[src/rtl/seq_shift_add_multiplier.sv]
// Unsigned N x N shift-and-add multiplier: one N-bit add per cycle, and a
// 2N-bit product {A,Q} after N iterations.
module seq_shift_add_multiplier #(
    parameter int unsigned N = 4
) (
    input  logic           clk,
    input  logic           rst_n,
    input  logic           start,
    input  logic [N-1:0]   multiplicand,
    input  logic [N-1:0]   multiplier,
    output logic           busy,
    output logic           done,
    output logic [2*N-1:0] product
);

    localparam int unsigned CW = $clog2(N + 1);

    typedef enum logic [1:0] {
        S_IDLE,
        S_RUN,
        S_DONE
    } state_t;

    state_t         state_q, state_d;
    logic [N-1:0]   m_q, m_d;
    logic [N-1:0]   a_q, a_d;
    logic [N-1:0]   q_q, q_d;
    logic [CW-1:0]  count_q, count_d;
    logic [N-1:0]   addend;
    logic [N:0]     sum;

    always_ff @(posedge clk) begin
        if (!rst_n) begin
            state_q <= S_IDLE;
            m_q     <= '0;
            a_q     <= '0;
            q_q     <= '0;
            count_q <= '0;
        end else begin
            state_q <= state_d;
            m_q     <= m_d;
            a_q     <= a_d;
            q_q     <= q_d;
            count_q <= count_d;
        end
    end

    // The adder carry is shifted straight into A's MSB, so a separate C
    // register would only ever hold 0 between iterations.
    always_comb begin
        state_d = state_q;
        m_d     = m_q;
        a_d     = a_q;
        q_d     = q_q;
        count_d = count_q;
        addend  = q_q[0] ? m_q : '0;
        sum     = {1'b0, a_q} + {1'b0, addend};

        unique case (state_q)
            S_IDLE: begin
                if (start) begin
                    m_d     = multiplicand;
                    q_d     = multiplier;
                    a_d     = '0;
                    count_d = CW'(N);
                    state_d = S_RUN;
                end
            end
            S_RUN: begin
                a_d     = sum[N:1];
                q_d     = {sum[0], q_q[N-1:1]};
                count_d = count_q - CW'(1);
                if (count_q == CW'(1)) begin
                    state_d = S_DONE;
                end
            end
            S_DONE: begin
                state_d = S_IDLE;
            end
            default: begin
                state_d = S_IDLE;
            end
        endcase
    end

    assign busy    = (state_q != S_IDLE);
    assign done    = (state_q == S_DONE);
    assign product = {a_q, q_q};

endmodule

[config.mk]
export PLATFORM = ihp-sg13g2
export DESIGN_NAME = seq_shift_add_multiplier
export DESIGN_NICKNAME = d
export VERILOG_FILES = /design/src/rtl/seq_shift_add_multiplier.sv
export SDC_FILE = /design/constraint.sdc
export NUM_CORES = 1
export LEC_CHECK = 0
export ABC_AREA = 1
export ABC_CLOCK_PERIOD_IN_PS = 1800
export BUFFER_PORTS_ARGS = -buffer_cell sg13g2_buf_1
export CAP_MARGIN = 15
export CORE_AREA = 25 25 88 91
export DETAILED_ROUTE_END_ITERATION = 6
export DIE_AREA = 0 0 113 116
export PLACE_DENSITY = 0.73
export SYNTH_ARGS = -nofsm -noshare
export SYNTH_HDL_FRONTEND = slang
export SYNTH_SLANG_ARGS = --single-unit
[constraint.sdc]
create_clock -name clk -period 1.8 [get_ports clk]
set_input_delay 0.36 -clock clk [delete_from_list [all_inputs] [get_ports clk]]
set_output_delay 0.36 -clock clk [all_outputs]
set_load 0.02 [all_outputs]
==> results of run 1 <==
==> area by class of cell <==
| type | instances | area [sq um] |
|---|---|---|
| tie | 17 | 123 |
| clock inverter | 3 | 16.3 |
| timing repair buffer | 22 | 160 |
| clock buffer | 5 | 45.4 |
| sequential | 17 | 833 |
| multi-input combinational | 74 | 717 |
| inverter | 13 | 70.8 |
| fill | 259 | 2040 |
==> power by group <==
group          switching (uW)  internal, uW
combinational            45.5          26.2
clock                    85.4          60.1
sequential               11.5           536
==> cells in the mapped netlist, types with 2 or more instances <==
cell / number / area (sq um)
nand2_1: 11 / 79.8
nor3_1: 3 / 27.2
a221oi_1: 3 / 43.5
xnor2_1: 2 / 29.0
a21oi_1: 15 / 136
o21ai_1: 8 / 72.6
nand3b_1: 3 / 38.1
inv_1: 13 / 70.8
nor2_1: 9 / 65.3
dfrbpq_1: 17 / 833
nand2_2: 5 / 54.4
nor2b_1: 4 / 36.3
nor2b_2: 4 / 50.8
a21oi_2: 3 / 43.5
==> cell families after synthesis <==
family,share of synthesized area [%]
AO/OA/AOI/OAI,18.4
XOR/XNOR,1.74
buffers and inverters,6.64
flip-flops,49.9
other,0.435
AND/OR/NAND/NOR,22.9
==> registers in the layout, indices dropped and copies added (netlist names) <==
name / flops
a_q: 4
q_q: 4
state_q: 2
count_q: 3
m_q: 4
==> routing by layer <==
metal | vias to the layer above | track usage, % | part of all wire (%)
Metal5 | - | 0 | 0
Metal4 | 0 | 0 | 2.1
Metal3 | 8 | 5.18 | 42
Metal2 | 343 | 8.79 | 56
Metal1 | 437 | - | -
==> tightest hold or removal path, stage by stage <==
cell and delay (ps):
buf_1 50, inv_1 30, a21oi_1 50
==> final timing paths <==
check                             endpoint  slack (ps)  cells past startpoint
worst max-delay path            count_q[2]         750                      6
worst min-delay path                m_q[0]         330                      3
worst max register to register  count_q[2]         780                      5
worst min register to register  count_q[1]         330                      2
==> metrics by stage <==
step	instance area [sq um]	worst slack, ps	total power [uW]
6_report	1970	755	764
5_1_grt	1970	613	801
4_1_cts	1970	759	774
3_5_place_dp	1900	562	628
3_3_place_gp	1900	602	625
2_1_floorplan	1780	874	608
==> metrics.txt, run 1 <==
initial antenna violation count 0; DR WL Metal3 1.26 mm; Hold Slack 329 ps; leading cell types in the layout, fill and taps excluded buf_1, dfrbpq_1, tiehi, inv_1, a21oi_1; Via Count 788; CTS Buf Count 5; ANT nets after route 0; TritonCTS clock tree done; vias in the first global route 789; Seq/Total Area, Yosys 49.9%; Crit Path Class input pin to register; slew at the pin with the worst max-slew slack 392 ps; max-fanout violation count 0; Metal2 wire length 1.68 mm; ratio of final minimum period to clock period 58.1%; final WL 3.00 mm; Final min period 1050 ps; total gr overflow 0; Worst setup SP type input pin; Netlist Area Pre-Place 1670 sq um; Largest delay share family, worst path compound AO/OA/AOI/OAI gates; # rows 17; post-route setup TNS 0 ps; nets@finish 161; CP max stage cell o21ai_1; Starting Density 41.6%; Yosys cell types 22; Leakage 0.129 uW; Tap Count 0; port bufs 20; Mapped Avg Cell Area 15.4 sq um; ys flop type dfrbpq_1; cells after synthesis 108; final non-filler cell total 151; Seq cells post-synth 17; nature of the critical path endpoint register; cts hold-fix bufs 0; Clock Sinks 17; Routed WL per cell 19.9 microns; Slew headroom 84.4%; clock root buffer buf_2; Reg-to-Reg Start state_q[0]; clock latency on the worst-skew pair 180 ps; clock buffer depth 2; H-tree depth 2; Metal4 WL 63 microns; final hold vios 0; post-CTS setup buffer count 0; RSZ-0062 raised after global routing no; post-cts sizing count 0; area of the core 4010 sq um; most common cell after layout, fill and taps aside buf_1; die height 116 microns; crit path DAT 1100 ps; CP Cell Sequence buf_1 -> o21ai_1 -> inv_1 -> nand2_1 -> a21oi_1 -> a21oi_1; GP Congestion 0.507; Clock Pin Slew Worst Setup and Hold Paths 60 ps; Syn. warnings 1; # DRC 0; Crit path largest cell delay 320 ps; chip width 113 microns; CP startpoint start; First-pass DRT Iterations 4; largest net degree at the start of global routing 9; total die area 13100 sq um; Slew Viols, Final 0; # setup viols final 0; power density cells 389 nW/um^2; CP required 1860 ps; Hold Crit Class input pin to register; DP HPWL 2.46 mm; final cell utilization of the core 49.0%; synth-to-layout area growth 17.8%; global-route wire length before repair 4.82 mm; ant diodes 0; GR Util All Layers 3.41%; # Max-Cap Violations 0; Final Skew 6.04 ps; dpl cells 143; Initial DRC Count 76; f_max 957 MHz; status complete, no violations; share of layout cells above drive strength 1 11.9%; Via-to-Cell Ratio 5.22; worst path bufs/invs 2; I/O Pins 21; min-delay src multiplicand[0]; cell mode on critical path a21oi_1; peak fanout along the critical path 8; Max rail drop VDD 1.25 mV
No activity file was read; power rests on OpenSTA's default activity.
==> inputs of run 2 (changes only) <==
--- a/config.mk
+++ b/config.mk
@@ -5,14 +5,14 @@
 export SDC_FILE = /design/constraint.sdc
 export NUM_CORES = 1
 export LEC_CHECK = 0
-export ABC_AREA = 1
-export ABC_CLOCK_PERIOD_IN_PS = 1800
+export ABC_AREA = 0
+export ABC_CLOCK_PERIOD_IN_PS = 1100
 export BUFFER_PORTS_ARGS = -buffer_cell sg13g2_buf_1
 export CAP_MARGIN = 15
 export CORE_AREA = 25 25 88 91
 export DETAILED_ROUTE_END_ITERATION = 6
 export DIE_AREA = 0 0 113 116
-export PLACE_DENSITY = 0.73
+export PLACE_DENSITY = 0.79
 export SYNTH_ARGS = -nofsm -noshare
 export SYNTH_HDL_FRONTEND = slang
 export SYNTH_SLANG_ARGS = --single-unit
==> constraint.sdc (replaced) <==
create_clock -name clk -period 1.1 [get_ports clk]
set_input_delay 0.22 -clock clk [delete_from_list [all_inputs] [get_ports clk]]
set_output_delay 0.22 -clock clk [all_outputs]
set_load 0.02 [all_outputs]
==> metrics.txt, run 2 <==
status complete, no violations (unchanged); nature of the critical path endpoint output port (was register); area of the core 4010 sq um (unchanged); power density cells 586 nW/um^2 (was 389 nW/um^2); fillers 247 (was 259); synth-to-layout area growth 19.1% (was 17.8%); worst reg2reg path depth 6 (was 5); most common cell after layout, fill and taps aside buf_1 (unchanged); post-route setup TNS 0 ps (unchanged); Int Power 1040 uW (was 622 uW); largest net degree at the start of global routing 9 (unchanged); ratio of final minimum period to clock period 91.2%; # DRC 0 (unchanged); Slew Viols, Final 0 (unchanged); Routed WL per cell 21.1 microns (was 19.9 microns); Largest regs a_q (4), m_q (4), q_q (4) (unchanged); Switching Fraction 21.0% (was 18.6%); clock root buffer buf_2 (unchanged); Via-to-Cell Ratio 5.53 (was 5.22); Clock Sinks 17 (unchanged); Clock Pin Slew Worst Setup and Hold Paths 60 ps (about the same); max-fanout violation count 0 (unchanged); DP HPWL 2.91 mm (was 2.46 mm); final WL 3.81 mm (was 3.00 mm); total die area 13100 sq um (unchanged); share of layout cells above drive strength 1 8.84% (was 11.9%); Hold Crit Class input pin to register (unchanged); ant diodes 0 (unchanged); # setup viols final 0 (unchanged); Seq cells post-synth 17 (unchanged); Initial DRC Count 102 (was 76); combinational share of power 12.5% (was 9.4%); initial antenna violation count 0 (unchanged); I/O Pins 21 (unchanged); nets@finish 191 (was 161); Metal2 wire length 2.19 mm (was 1.68 mm); most numerous cell in the Yosys netlist dfrbpq_1 (unchanged); clock latency on the worst-skew pair 200 ps (was 180 ps); final non-filler cell total 181 (was 151); TritonCTS clock tree done (unchanged); cells after synthesis 124 (was 108); crit path DAT 780 ps (was 1100 ps); CP required 880 ps (was 1860 ps); Yosys cell types 28 (was 22); Post-synth top cells dfrbpq_1, nand3_1, a21oi_1, nand2_1 (was dfrbpq_1, a21oi_1, inv_1, nand2_1, nor2_1); Yosys top cell area share 44.1% (was 49.9%); GR Util All Layers 4.27% (was 3.41%); die height 116 microns (unchanged); cts hold-fix bufs 0 (unchanged); ys flop type dfrbpq_1 (unchanged); DR WL Metal3 1.56 mm (was 1.26 mm); final hold vios 0 (unchanged); cell taking the most area after synthesis dfrbpq_1 (unchanged); f_max 997 MHz; Syn. warnings 1 (unchanged); # Max-Cap Violations 0 (unchanged); chip width 113 microns (unchanged); slew at the pin with the worst max-slew slack 206 ps (was 392 ps); peak fanout along the critical path 7 (was 8); Mapped Avg Cell Area 15.2 sq um (was 15.4 sq um); total gr overflow 0 (unchanged); Highest Signal Layer Metal4 (unchanged); First-pass DRT Iterations 4 (unchanged); Final min period 1000 ps; port bufs 20 (unchanged); Reg area 835 sq um (was 833 sq um); Clock power frac 19.1% (about the same); PnR Total Power 1320 uW (was 764 uW); vias in the first global route 1004 (was 789); H-tree depth 2 (unchanged); GP Congestion 0.485 (was 0.507); sequential power share 68.4% (was 71.6%); dpl cells 166 (was 143); global-route wire length before repair 6.08 mm (was 4.82 mm); Netlist Area Pre-Place 1890 sq um (was 1670 sq um); Worst setup SP type register (was input pin); Crit Path Class register to output port (was input pin to register); hold depth 3 (unchanged); Starting Density 47.1% (was 41.6%); Metal4 WL 61 microns (was 63 microns); Slew headroom 91.8% (was 84.4%); Via Count 1001 (was 788); leading cell types in the layout, fill and taps excluded buf_1, tiehi, dfrbpq_1, nand3_1, a21oi_1 (was buf_1, dfrbpq_1, tiehi, inv_1, a21oi_1); # rows 17 (unchanged); Final Skew 7.25 ps (was 6.04 ps); Tap Count 0 (unchanged); ANT nets after route 0 (unchanged); largest cells by area after synthesis dfrbpq_1, nand3_1, a21oi_1, nand2_1, nand2b_1 (was dfrbpq_1, a21oi_1, nand2_1, o21ai_1, inv_1); Max rail drop VDD 3.61 mV (was 1.25 mV); area taken by multi-input logic gates 925 sq um (was 717 sq um); Sw Pwr 277 uW (was 142 uW); Leakage 0.115 uW (was 0.129 uW); Seq/Total Area, Yosys 44.1% (was 49.9%); clock buffer depth 2 (unchanged); CTS Buf Count 5 (unchanged); RSZ-0062 raised after global routing no (unchanged)
run 2: cell types whose count changed in the layout (fill, tap and decap cells not counted), moves of 5 or more:
cell	change
and2_1	+5
buf_1	+12
inv_1	-7
nand2b_1	+7
nand3_1	+13
run 2: stage by stage:
stage / cell area [sq um] / hold WS (ps) / util (%) / setup slack [ps]
finish: 2250 / 184 / 56.1 / 96.8
global route: 2250 / 169 / 56.1 / 21.2
CTS: 2190 / 179 / 54.7 / 15.4
detailed placement: 2130 / 312 / 53.2 / 120
global placement: 2130 / 303 / 53.2 / 153
floorplan: 2000 / 289 / - / 247
run 2: repair_timing:
item	CTS	global route
setup buffers	0	7
gates resized for setup	0	3
endpoints found under the setup margin	0	3
run 2: routing by layer:
layer | vias to the layer above | global-route usage, %
Metal5 | - | 0
Metal4 | 0 | 0
Metal3 | 18 | 6.47
Metal1 | 541 | -
Metal2 | 442 | 11.0
run 2: worst max-delay path, cell delays in order (launching register included):
cell and delay [ps]:
dfrbpq_2 210, buf_1 90, buf_2 110, nor2_1 60
buf_2 110
run 2: worst paths after layout:
check             slack [ps]             from    endpoint
setup / recovery         100       state_q[0]        done
setup reg to reg         140       state_q[1]      a_q[2]
hold reg to reg          320       count_q[0]  count_q[0]
hold / removal           180  multiplicand[2]      m_q[2]
run 2: layout make-up:
cell class              instances  area share (%)
clock buffers                   5            2.02
clock inverters                 3           0.726
multi-input cells              96            41.1
inverters                       7            1.77
tie cells                      17            5.48
flip-flops and latches         17            37.1
repair buffers                 36            11.8
run 2: cells by family (layout without fill, tap and decap cells):
logic type	count (synthesis)	after routing	share of synthesized area, %
simple gates	62	62	29.8
compound gates	31	31	16.9
flops	17	17	44.1
buf+inv	10	51	6.53
xor+xnor	3	3	2.31
other cells	1	17	0.384
run 2: power groups by stage:
| stage | clock network, uW | registers, uW | logic, uW |
|---|---|---|---|
| 2_1_floorplan | 0 | 916 | 109 |
| 3_3_place_gp | 0 | 911 | 148 |
| 3_5_place_dp | 0 | 914 | 152 |
| 4_1_cts | 261 | 899 | 152 |
| 5_1_grt | 297 | 902 | 184 |
| 6_report | 252 | 901 | 164 |
